[src/rtl/rrns_enc_scheduler.sv]
// Round-robin scheduler sharing one RRNS encoder among NUM_REQ requesters.
// Optional WAIT timeout enabled by defining RRNS_SCHED_TIMEOUT_EN.
module rrns_enc_scheduler #(
    parameter int NUM_REQ     = 4,
    parameter int ID_W        = (NUM_REQ > 1) ? $clog2(NUM_REQ) : 1,
    parameter int TIMEOUT_CYC = 64
) (
    input  logic                   clk,
    input  logic                   rst,
    input  logic [NUM_REQ-1:0]     req_valid,
    input  logic [16*NUM_REQ-1:0]  req_data,
    output logic [NUM_REQ-1:0]     req_ready,
    output logic                   enc_start,
    output logic [15:0]            enc_data,
    input  logic                   enc_done,
    input  logic [60:0]            enc_rem,
    output logic                   out_valid,
    input  logic                   out_ready,
    output logic [60:0]            out_code,
    output logic [ID_W-1:0]        out_id,
    output logic                   out_err,
    output logic                   busy
);

    typedef enum logic [1:0] {
        IDLE,
        ISSUE,
        WAIT,
        HOLD
    } state_t;

    state_t state, state_n;

    logic [ID_W-1:0] rr_ptr;
    logic [ID_W-1:0] grant;
    logic [ID_W-1:0] pick;
    logic [ID_W:0]   sum;
    logic [15:0]     pick_data;
    logic            found;
    logic            accept;
    logic            done_q;
    logic            done_rise;
    logic            tmo;
    logic            finish;

    // Scan rr_ptr, rr_ptr+1, ... wrapping at NUM_REQ; first valid wins.
    always_comb begin
        found = 1'b0;
        pick  = '0;
        sum   = '0;
        for (int k = 0; k < NUM_REQ; k++) begin
            sum = {1'b0, rr_ptr} + (ID_W+1)'(k);
            if (sum >= (ID_W+1)'(NUM_REQ))
                sum = sum - (ID_W+1)'(NUM_REQ);
            if (!found && req_valid[sum[ID_W-1:0]]) begin
                found = 1'b1;
                pick  = sum[ID_W-1:0];
            end
        end
    end

    always_comb begin
        pick_data = '0;
        for (int i = 0; i < NUM_REQ; i++) begin
            if (pick == ID_W'(i))
                pick_data = req_data[16*i +: 16];
        end
    end

    assign accept    = (state == IDLE) && found && !rst;
    assign req_ready = accept ? (NUM_REQ'(1) << pick) : '0;
    assign enc_start = (state == ISSUE);
    assign out_valid = (state == HOLD);
    assign busy      = (state != IDLE);
    assign finish    = (state == HOLD) && out_ready;

    // Edge detect so a done level left over from the last op is not reused.
    assign done_rise = enc_done & ~done_q;

    always_comb begin
        state_n = state;
        unique case (state)
            IDLE:    if (found) state_n = ISSUE;
            ISSUE:   state_n = WAIT;
            WAIT:    if (done_rise || tmo) state_n = HOLD;
            HOLD:    if (out_ready) state_n = IDLE;
            default: state_n = IDLE;
        endcase
    end

    always_ff @(posedge clk or posedge rst) begin
        if (rst) state <= IDLE;
        else     state <= state_n;
    end

    always_ff @(posedge clk or posedge rst) begin
        if (rst) begin
            rr_ptr   <= '0;
            grant    <= '0;
            enc_data <= '0;
            done_q   <= 1'b0;
            out_code <= '0;
            out_id   <= '0;
        end else begin
            done_q <= enc_done;
            if (accept) begin
                enc_data <= pick_data;
                grant    <= pick;
            end
            if ((state == WAIT) && (done_rise || tmo)) begin
                out_code <= done_rise ? enc_rem : '0;
                out_id   <= grant;
            end
            if (finish) begin
                if (grant == ID_W'(NUM_REQ-1)) rr_ptr <= '0;
                else                           rr_ptr <= grant + 1'b1;
            end
        end
    end

`ifdef RRNS_SCHED_TIMEOUT_EN
    logic [15:0] tmo_cnt;
    logic        err_q;

    // tmo_cnt counts completed WAIT cycles; limit hit in WAIT cycle TIMEOUT_CYC.
    assign tmo     = (state == WAIT) &&
                     (tmo_cnt == 16'(TIMEOUT_CYC - 1));
    assign out_err = err_q;

    always_ff @(posedge clk or posedge rst) begin
        if (rst) begin
            tmo_cnt <= '0;
            err_q   <= 1'b0;
        end else begin
            if (state == ISSUE)
                tmo_cnt <= '0;
            else if (state == WAIT)
                tmo_cnt <= tmo_cnt + 1'b1;
            if ((state == WAIT) && (done_rise || tmo))
                err_q <= !done_rise;
        end
    end
`else
    assign tmo     = 1'b0;
    assign out_err = 1'b0;
`endif

endmodule

[config.mk]
export PLATFORM = ihp-sg13g2
export DESIGN_NAME = rrns_enc_scheduler
export DESIGN_NICKNAME = d
export VERILOG_FILES = /design/src/rtl/rrns_enc_scheduler.sv
export SDC_FILE = /design/constraint.sdc
export NUM_CORES = 1
export LEC_CHECK = 0
export BUFFER_PORTS_ARGS = -buffer_cell sg13g2_buf_2
export CORE_MARGIN = 25
export CORE_UTILIZATION = 47
export CTS_CLUSTER_DIAMETER = 60
export DETAILED_ROUTE_END_ITERATION = 10
export PLACE_DENSITY = 0.93
export SETUP_SLACK_MARGIN = 0.05
export SLEW_MARGIN = 15
export SYNTH_ARGS = -nofsm -noshare
export SYNTH_HDL_FRONTEND = slang
export SYNTH_SLANG_ARGS = --single-unit
[constraint.sdc]
create_clock -name clk -period 2.23 [get_ports clk]
set_clock_uncertainty 0.1 [all_clocks]
set_input_delay 0.223 -clock clk [delete_from_list [all_inputs] [get_ports clk]]
set_output_delay 0.223 -clock clk [all_outputs]
set_load 0.005 [all_outputs]
==> results_dict.tcl, run 1 <==
set metrics [dict create \
    cts_sinks 86 \
    failed_checks "max-fanout violations" \
    drive_gt1_share_pct 37.4 \
    nWellTaps 0 \
    vdd_drop_max_v 0.0118 \
    root_buffer "buf_4" \
    worst_pin_slew_ns 0.415 \
    ant_nets 0 \
    clkLatencyLatePin_ns 0.33 \
    drc_errors 0 \
    holdPathStages 3 \
    track_usage_pct 11.9 \
    yosysWarnings 1 \
    start_kind "flop" \
    synth-seq-cells 86 \
    crit_start "rr_ptr[1]$_DFFE_PP0P_" \
    cp-end-kind "output pin" \
    critical_path_required_ns 1.91 \
    port_buffers 218 \
    hold_path_class "input port to flop" \
    grt_overflow 0 \
    core_region_area_um2 14700 \
    routed-wl-metal4_mm 1.34 \
    grt_pass1_vias 4187 \
    initial_core_util_pct 47.8 \
    status "finished with violations" \
    r2r_cells 7 \
    ys_seq_area_share_pct 59.7 \
    metal3_length_mm 12.7 \
    tns_ns 0 \
    worstReg2RegStart "rr_ptr[1]$_DFFE_PP0P_" \
    place.gp.congestion 0.632 \
    setup_viol 0 \
    finalMaxSlewViolations 0 \
    antennaDiodeCount 0 \
    timing.rr.end "enc_data[7]$_DFFE_PP0P_" \
    critPathKind "flop to output pin" \
    die_height_um 172 \
    synth_area_per_cell_um2 22.4 \
    io_pins 220 \
    period_minus_slack_ns 1.91 \
    post_drt_wl_per_cell_um 40.1 \
    final_common_cell "buf_2" \
    dieArea_um2 29800 \
    power.density_nw_per_um2 583 \
    die_w_um 172 \
    firstDrtPassIters 5 \
    cts_buffers 17 \
    path_clk_slew_ns 0.04 \
    arrival_ns 1.58 \
    syn-num-nets 448 \
    cp_max_fo 8 \
    synthCells 315 \
    period_share_pct 85.5 \
    hold_violations 0 \
    grt_max_degree 17 \
    drt-total-wl_mm 26.8 \
    antenna_found_initial 0 \
    wl_metal2_mm 12.8 \
    max-cap-violations 0 \
    min_from "req_data[27]" \
    dp_hpwl_mm 17.5 \
    drt_iter0_drc 279 \
    synth_area_um2 7050 \
    rsz0062_at_grt "no" \
    syn_to_final_growth_pct 56.1 \
    fanout_violations 1 \
    htree_num_levels 4 \
    num_rows 32 \
    reg2reg_slack_ns 0.34 \
    dr_total_vias 4222 \
    fin_hold_ws_ns 0.0205 \
    finalNetCount 793 \
    via_per_inst 6.32 \
    fmax_mhz 524 \
    mostFrequentLayoutCells "buf_2, dlygate4sd3_1, dfrbpq_1" \
    max_slew_margin_pct 83.5 \
    tritoncts "built" \
    cts_setup_buffers 0 \
    ys_types 25 \
    leakagePower_nw 355 \
    holdPathEnd "enc_data[11]$_DFFE_PP0P_" \
    grt_pass1_wl_mm 37.2 \
    clockBufferDepth 2 \
]
==> through the flow <==
stage | setup slack (ns) | total power, mW | instance area (um2) | std cells | utilization (%)
after floorplan | 0.211 | 4.16 | 7050 | 315 | -
after global placement | 0.704 | 5.00 | 9120 | 553 | 61.9
after detailed placement | 0.624 | 5.08 | 9120 | 553 | 61.9
after CTS | 0.352 | 6.22 | 11000 | 665 | 74.3
after global routing | 0.182 | 6.67 | 11000 | 668 | 74.6
final | 0.322 | 6.42 | 11000 | 668 | 74.6
==> worst max-delay path: stages, from the launching register on <==
cell and delay, ns:
dfrbpq_1 0.23, nand2_1 0.12, a221oi_1 0.31, or3_1 0.21
buf_1 0.19, nor2_1 0.09, buf_2 0.09
==> final cells by class <==
type	instances	area, um2
fill	540	3740
clock inverter	10	54.4
clock buffer	17	392
sequential	86	4210
inverter	5	27.2
tie	1	7.26
multi-input combinational	203	2600
timing repair buffer	346	3710
==> sequential cells by signal, indices dropped and copies added, names as in the netlist <==
register  cells
out_id        2
rr_ptr        2
done_q        1
enc_data     16
out_code     61
state         2
grant         2
==> synthesized netlist by cell type <==
cell type  instances  area (um2)
buf_1             12        87.1
nand3b_1           1        12.7
nand2_1           24         174
inv_1              5        27.2
nor2_2             1        10.9
a21o_1             1        12.7
buf_2              5        45.4
nor2_1            22         160
or4_1             16         232
o21ai_1           22         200
nor2b_1            3        27.2
a221oi_1          17         247
dfrbpq_1          86        4210
a21oi_1           13         118
xnor2_1            1        14.5
tielo              1        7.26
nor4_2             1        21.8
nand2b_1           4        36.3
buf_8              3        70.8
mux2_1            63        1140
or2_1              1        9.07
nor3_2             3        49.0
and2_1             1        9.07
or3_1              3        38.1
a21oi_2            6        87.1
==> worst max-delay path by stage <==
| stage | end | slack, ns | depth (start not counted) |
|---|---|---|---|
| floorplan | done_q$_DFF_PP0_ | 0.21 | 1 |
| global placement | req_ready[2] | 0.70 | 7 |
| detailed placement | enc_data[2]$_DFFE_PP0P_ | 0.62 | 7 |
| CTS | req_ready[3] | 0.35 | 6 |
| global route | req_ready[3] | 0.18 | 6 |
| finish | req_ready[3] | 0.32 | 6 |
==> what timing repair did <==
action,in CTS,in global routing
hold buffers,85,3
endpoints found under the hold margin,79,3
gates resized for setup,0,0
==> report_power, final <==
part           switching (mW)  internal [mW]  total (mW)
Sequential              0.343           3.11        3.45
Clock                   0.441          0.555       0.996
Combinational           0.904           1.07        1.97
==> cells by family (layout without fill, tap and decap cells) <==
| group | Yosys count | in the layout | share of synthesized area (%) |
|---|---|---|---|
| buffers and inverters | 25 | 378 | 3.27 |
| AO/OA/AOI/OAI | 59 | 59 | 9.42 |
| other | 1 | 1 | 0.103 |
| AND/OR/NAND/NOR | 80 | 80 | 11.1 |
| XOR/XNOR | 1 | 1 | 0.206 |
| flip-flops | 86 | 86 | 59.7 |
| multiplexers | 63 | 63 | 16.2 |
==> metal layers <==
| layer | global-route usage (%) | vias to the layer above | share of wire (%) |
|---|---|---|---|
| Metal3 | 19.0 | 200 | 47 |
| Metal4 | 0.722 | 8 | 5.0 |
| Metal5 | 0 | - | 0.10 |
| Metal1 | - | 1916 | - |
| Metal2 | 28.8 | 2098 | 48 |
Power figures use the tool's default switching activity.
==> inputs of run 2 (changes only) <==
- GPL_TIMING_DRIVEN: default -> 0
==> run 2 against run 1 <==
Against the previous run: the flow still finishes with violations (max-fanout violations); maximum frequency is 8.5% lower; first-iteration DRC count is 20% higher; utilization is 1.1 points higher; register-to-register slack worse by 0.10 ns; critical path depth is 4 higher; sequential power hardly changed; sequential cell count stayed put; die area stayed put; wire length is 3.6% higher; worst hold slack worse by 0.0040 ns; largest power group unchanged; highest routed layer unchanged.
==> results_dict.tcl, run 2 (same netlist as run 1, synthesis figures left out) <==
set metrics [dict create \
    tritoncts "built" \
    metal3_length_mm 12.9 \
    final_area_um2 11200 \
    finalMaxSlewViolations 0 \
    antennaDiodeCount 0 \
    stdcell_count 686 \
    fmax_mhz 480 \
    mostFrequentLayoutCells "buf_2, dfrbpq_1, dlygate4sd3_1" \
    rsz0062_at_grt "no" \
    track_usage_pct 11.9 \
    core_region_area_um2 14700 \
    ant_nets 0 \
    port_buffers 218 \
    drc_errors 0 \
    drt_iter0_drc 335 \
    die_w_um 172 \
    fin_util_pct 75.8 \
    cp-endpoint "req_ready[1]" \
    max_slew_margin_pct 84.6 \
    timing.rr.end "enc_data[15]$_DFFE_PP0P_" \
    place_inst 570 \
    via_per_inst 6.35 \
    max-cap-violations 0 \
    root_buffer "buf_4" \
    grt_pass1_wl_mm 37.7 \
    power.density_nw_per_um2 580 \
    post_drt_wl_per_cell_um 40.5 \
    dr_total_vias 4359 \
    holdPathStages 3 \
    period_share_pct 93.4 \
    drive_gt1_share_pct 37.8 \
    cp-end-kind "output pin" \
    clkLatencyLatePin_ns 0.33 \
    failed_checks "max-fanout violations" \
    htree_num_levels 4 \
    cts_buffers 17 \
    wl_metal2_mm 13.4 \
    drt-total-wl_mm 27.8 \
    nWellTaps 0 \
    grt_overflow 0 \
    leakagePower_nw 347 \
    antenna_found_initial 0 \
    status "finished with violations" \
    worst_pin_slew_ns 0.387 \
    finalNetCount 811 \
    hold_violations 0 \
    routed-wl-metal4_mm 1.42 \
    setup_viol 0 \
    grt_pass1_vias 4388 \
    cts_sinks 86 \
    place.gp.congestion 0.602 \
    clockBufferDepth 2 \
    grt_max_degree 17 \
    critPathKind "flop to output pin" \
    regMostFlops "out_code" \
    dieArea_um2 29800 \
    final_common_cell "buf_2" \
    fanout_violations 1 \
    arrival_ns 1.76 \
    start_kind "flop" \
    io_pins 220 \
    hold_path_class "input port to flop" \
    r2r_cells 9 \
    dpl_cell_area_um2 9300 \
    path_clk_slew_ns 0.03 \
    worstReg2RegStart "rr_ptr[1]$_DFFE_PP0P_" \
    largest_register_ffs 61 \
    firstDrtPassIters 4 \
    initial_core_util_pct 47.8 \
    reg2reg_slack_ns 0.24 \
    period_minus_slack_ns 2.08 \
    syn_to_final_growth_pct 58.4 \
    num_rows 32 \
    dp_hpwl_mm 18.6 \
    finalPower_mw 6.48 \
    cp_max_fo 8 \
    die_height_um 172 \
    crit_start "rr_ptr[1]$_DFFE_PP0P_" \
    vdd_drop_max_v 0.00969 \
    reg.largest.list "out_code: 61 flops, enc_data: 16 flops" \
    critical_path_required_ns 1.91 \
]
[run 2: cell type report]
type | instances | area, um2
repair buffers | 344 | 3670
inverters | 5 | 27.2
flip-flops and latches | 86 | 4210
clock inverters | 10 | 54.4
multi-input cells | 203 | 2600
plain buffers | 20 | 203
fillers | 528 | 3580
clock buffers | 17 | 392
tie cells | 1 | 7.26
[run 2: through the flow]
stage / hold WS (ns) / setup WS [ns] / setup TNS [ns]
floorplan: 0.155 / 0.211 / 0
global placement: 0.199 / -0.346 / -27.66
detailed placement: 0.204 / 0.313 / 0
CTS: 0.000389 / 0.0921 / 0
global route: -0.000582 / 0.0542 / 0
finish: 0.0165 / 0.146 / 0
[run 2: routing by layer]
layer   global-route usage [%]  vias to the layer above  share of wire [%]
Metal1                       -                     1948                  -
Metal2                    28.9                     2190                 48
Metal3                    19.4                      219                 46
Metal4                   0.584                        2                5.1
Metal5                       0                        -              0.076
[run 2: worst min-delay path by stage]
stage | slack, ns | startpoint | endpoint
2_1_floorplan | 0.16 | enc_done | done_q$_DFF_PP0_
3_3_place_gp | 0.20 | enc_data[6]$_DFFE_PP0P_ | enc_data[6]$_DFFE_PP0P_
3_5_place_dp | 0.20 | enc_data[0]$_DFFE_PP0P_ | enc_data[0]$_DFFE_PP0P_
4_1_cts | 0.0004 | req_data[16] | enc_data[0]$_DFFE_PP0P_
5_1_grt | -0.0006 | req_data[17] | enc_data[1]$_DFFE_PP0P_
6_report | 0.02 | req_data[17] | enc_data[1]$_DFFE_PP0P_
[run 2: power breakdown]
part | total [mW] | internal (mW) | switching (mW)
clock | 1.00 | 0.555 | 0.449
sequential | 3.44 | 3.11 | 0.331
combinational | 2.04 | 1.10 | 0.931
[run 2: critical path: stages (launching register included)]
cell and delay [ns]:
dfrbpq_1 0.24, nand2b_1 0.11, a21oi_2 0.08, buf_2 0.13, or3_1 0.16, buf_2 0.09
buf_1 0.14, buf_2 0.14, buf_2 0.14, nor2_1 0.10, buf_2 0.11
[run 2: timing repair]
action / in CTS / in global routing
endpoints found under the hold margin: 75 / 6
pin swaps: 0 / 1
setup buffers: 0 / 4
resized for setup: 1 / 3
cloned: 0 / 0
setup endpoints to repair: 2 / 7
hold buffers: 79 / 6
==> inputs of run 3 (changes only) <==
- REMOVE_ABC_BUFFERS: default -> 1
==> run 3 against run 2 <==
Against the previous run: the run still ends with max-fanout violations unresolved; sequential share of layout area rose by 0.38 points; cell count fell by 1.9%; die area did not move; non-clock buffer count fell by 13; count of clock-buffer cells in the layout did not move; sequential cell count did not move; largest power group unchanged; clock power barely moved.
==> results_dict.tcl, run 3 (same netlist as run 1, synthesis figures left out) <==
set metrics [dict create \
    syn_to_final_growth_pct 56.8 \
    worst_pin_slew_ns 0.349 \
    arrival_ns 2.17 \
    worstReg2RegStart "rr_ptr[1]$_DFFE_PP0P_" \
    critical_path_required_ns 2.35 \
    multi_input_area_um2 2600 \
    drive_gt1_share_pct 38.5 \
    min_from "req_data[50]" \
    period_share_pct 91.9 \
    power.density_nw_per_um2 575 \
    tritoncts "built" \
    start_kind "flop" \
    initial_core_util_pct 47.8 \
    max_slew_margin_pct 86.1 \
    leakagePower_nw 354 \
    firstDrtPassIters 4 \
    grt_overflow 0 \
    antennaDiodeCount 0 \
    via_per_inst 6.12 \
    cp_max_fo 8 \
    crit_slowest_cell "dlygate4sd3_1" \
    die_height_um 172 \
    hold_violations 0 \
    vdd_drop_max_v 0.0138 \
    num_rows 32 \
    ant_nets 0 \
    holdPathStages 3 \
    cp.depth 10 \
    p_seq_share_pct 53.8 \
    seq_area_um2 4210 \
    reg.largest.list "out_code: 61 flops, enc_data: 16 flops" \
    root_buffer "buf_4" \
    power_frac_comb_pct 30.6 \
    finalNetCount 798 \
    dp_slack_ns 0.0900 \
    grt_max_degree 17 \
    grt_pass1_vias 4297 \
    clockBufferDepth 2 \
    max_stage_delay_ns 0.40 \
    final_common_cell "buf_2" \
    rsz0062_at_grt "no" \
    antenna_found_initial 0 \
    fanout_violations 1 \
    drt-total-wl_mm 26.4 \
    mostFrequentLayoutCells "buf_2, dfrbpq_1, dlygate4sd3_1" \
    dr_total_vias 4119 \
    grt_pass1_wl_mm 37.4 \
    htree_num_levels 4 \
    drc_errors 0 \
    track_usage_pct 11.8 \
    r2r_cells 10 \
    regMostFlops "out_code" \
    drt_iter0_drc 296 \
    crit_start "rr_ptr[1]$_DFFE_PP0P_" \
    nWellTaps 0 \
    netSwitchingFraction_pct 25.8 \
    fin_util_pct 75.0 \
    stdcell_count 673 \
    dieArea_um2 29800 \
    path_clk_slew_ns 0.04 \
    hold_path_class "input port to flop" \
    max-cap-violations 0 \
    cp-end-kind "flop" \
    internal-power_mw 4.72 \
    setup_viol 0 \
    clkLatencyLatePin_ns 0.33 \
    period_minus_slack_ns 2.05 \
    finalWorstSetupSlack_ns 0.180 \
    clockPowerShare_pct 15.6 \
    final_area_um2 11100 \
    wl_metal2_mm 13.3 \
    failed_checks "max-fanout violations" \
    p_switching_mw 1.64 \
    place_inst 561 \
    metal3_length_mm 12.1 \
    cts_buffers 17 \
    io_pins 220 \
    port_buffers 218 \
    crit_chain "nand2b_1 > a21oi_2 > buf_2 > buf_1 > buf_2 > or3_1 > buf_4 > nand2_1 > a221oi_1 > dlygate4sd3_1" \
    fin_hold_ws_ns 0.0164 \
    post_drt_wl_per_cell_um 39.2 \
    critical_path_buf_inv_count 5 \
    finalMaxSlewViolations 0 \
    crit_family "buffers and inverters" \
    routed-wl-metal4_um 981 \
    fill_cells 529 \
    die_w_um 172 \
    place.gp.congestion 0.597 \
    cts_setup_buffers 0 \
    core_region_area_um2 14700 \
    largest_register_ffs 61 \
    crit_top_cell "buf_2" \
    cts_sinks 86 \
    fmax_mhz 488 \
    dpl_cell_area_um2 9180 \
    status "finished with violations" \
    dp_hpwl_mm 18.1 \
    critPathKind "flop to flop" \
]
## run 3: changes by cell type in the layout (fill, tap and decap cells not counted), sizes merged
cell | before | now
buf | 296 | 282
dlygate4sd3 | 85 | 86
## run 3: layout make-up
type	count	area share, %
repair buffers	351	34.0
clock inverters	10	0.492
clock buffers	17	3.54
tie cells	1	0.0656
inverters	5	0.246
multi-input cells	203	23.5
flip-flops and latches	86	38.1
## run 3: per-stage QoR
stage	setup TNS [ns]	total power, mW
floorplan	-42.88	4.17
global placement	-118.80	5.07
detailed placement	0	5.11
CTS	0	6.23
global route	0	6.62
finish	0	6.36
## run 3: timing repair
action                                 in CTS  in global routing
endpoints found under the hold margin      77                  1
setup endpoints to repair                   4                  8
resized for setup                           6                 10
pin swaps                                   0                  0
hold buffers                               85                  1
## run 3: path summary, 6_finish.rpt
check | slack [ns] | end
setup / recovery | 0.18 | enc_data[15]$_DFFE_PP0P_
hold / removal | 0.02 | enc_data[2]$_DFFE_PP0P_
setup reg to reg | 0.18 | enc_data[15]$_DFFE_PP0P_
hold reg to reg | 0.22 | enc_data[2]$_DFFE_PP0P_
max in group asynchronous | 1.11 | out_code[6]$_DFFE_PP0P_
min in group asynchronous | 0.31 | rr_ptr[1]$_DFFE_PP0P_
## run 3: layer usage
metal | share of wire [%] | GRT usage, %
Metal3 | 46 | 18.8
Metal5 | 0.19 | 0
Metal2 | 50 | 29.2
Metal4 | 3.7 | 0.507
## run 3: worst min-delay path, cell delays in order
cell      delay, ns
buf_2          0.06
a21oi_1        0.07
a221oi_1       0.07
## run 3: power groups by stage
stage	Clock (mW)	Combinational (mW)	Sequential, mW
after detailed placement	0	1.71	3.39
final	0.994	1.95	3.42
after floorplan	0	0.817	3.36
after CTS	0.978	1.87	3.39
after global routing	1.06	2.09	3.47
after global placement	0	1.71	3.36
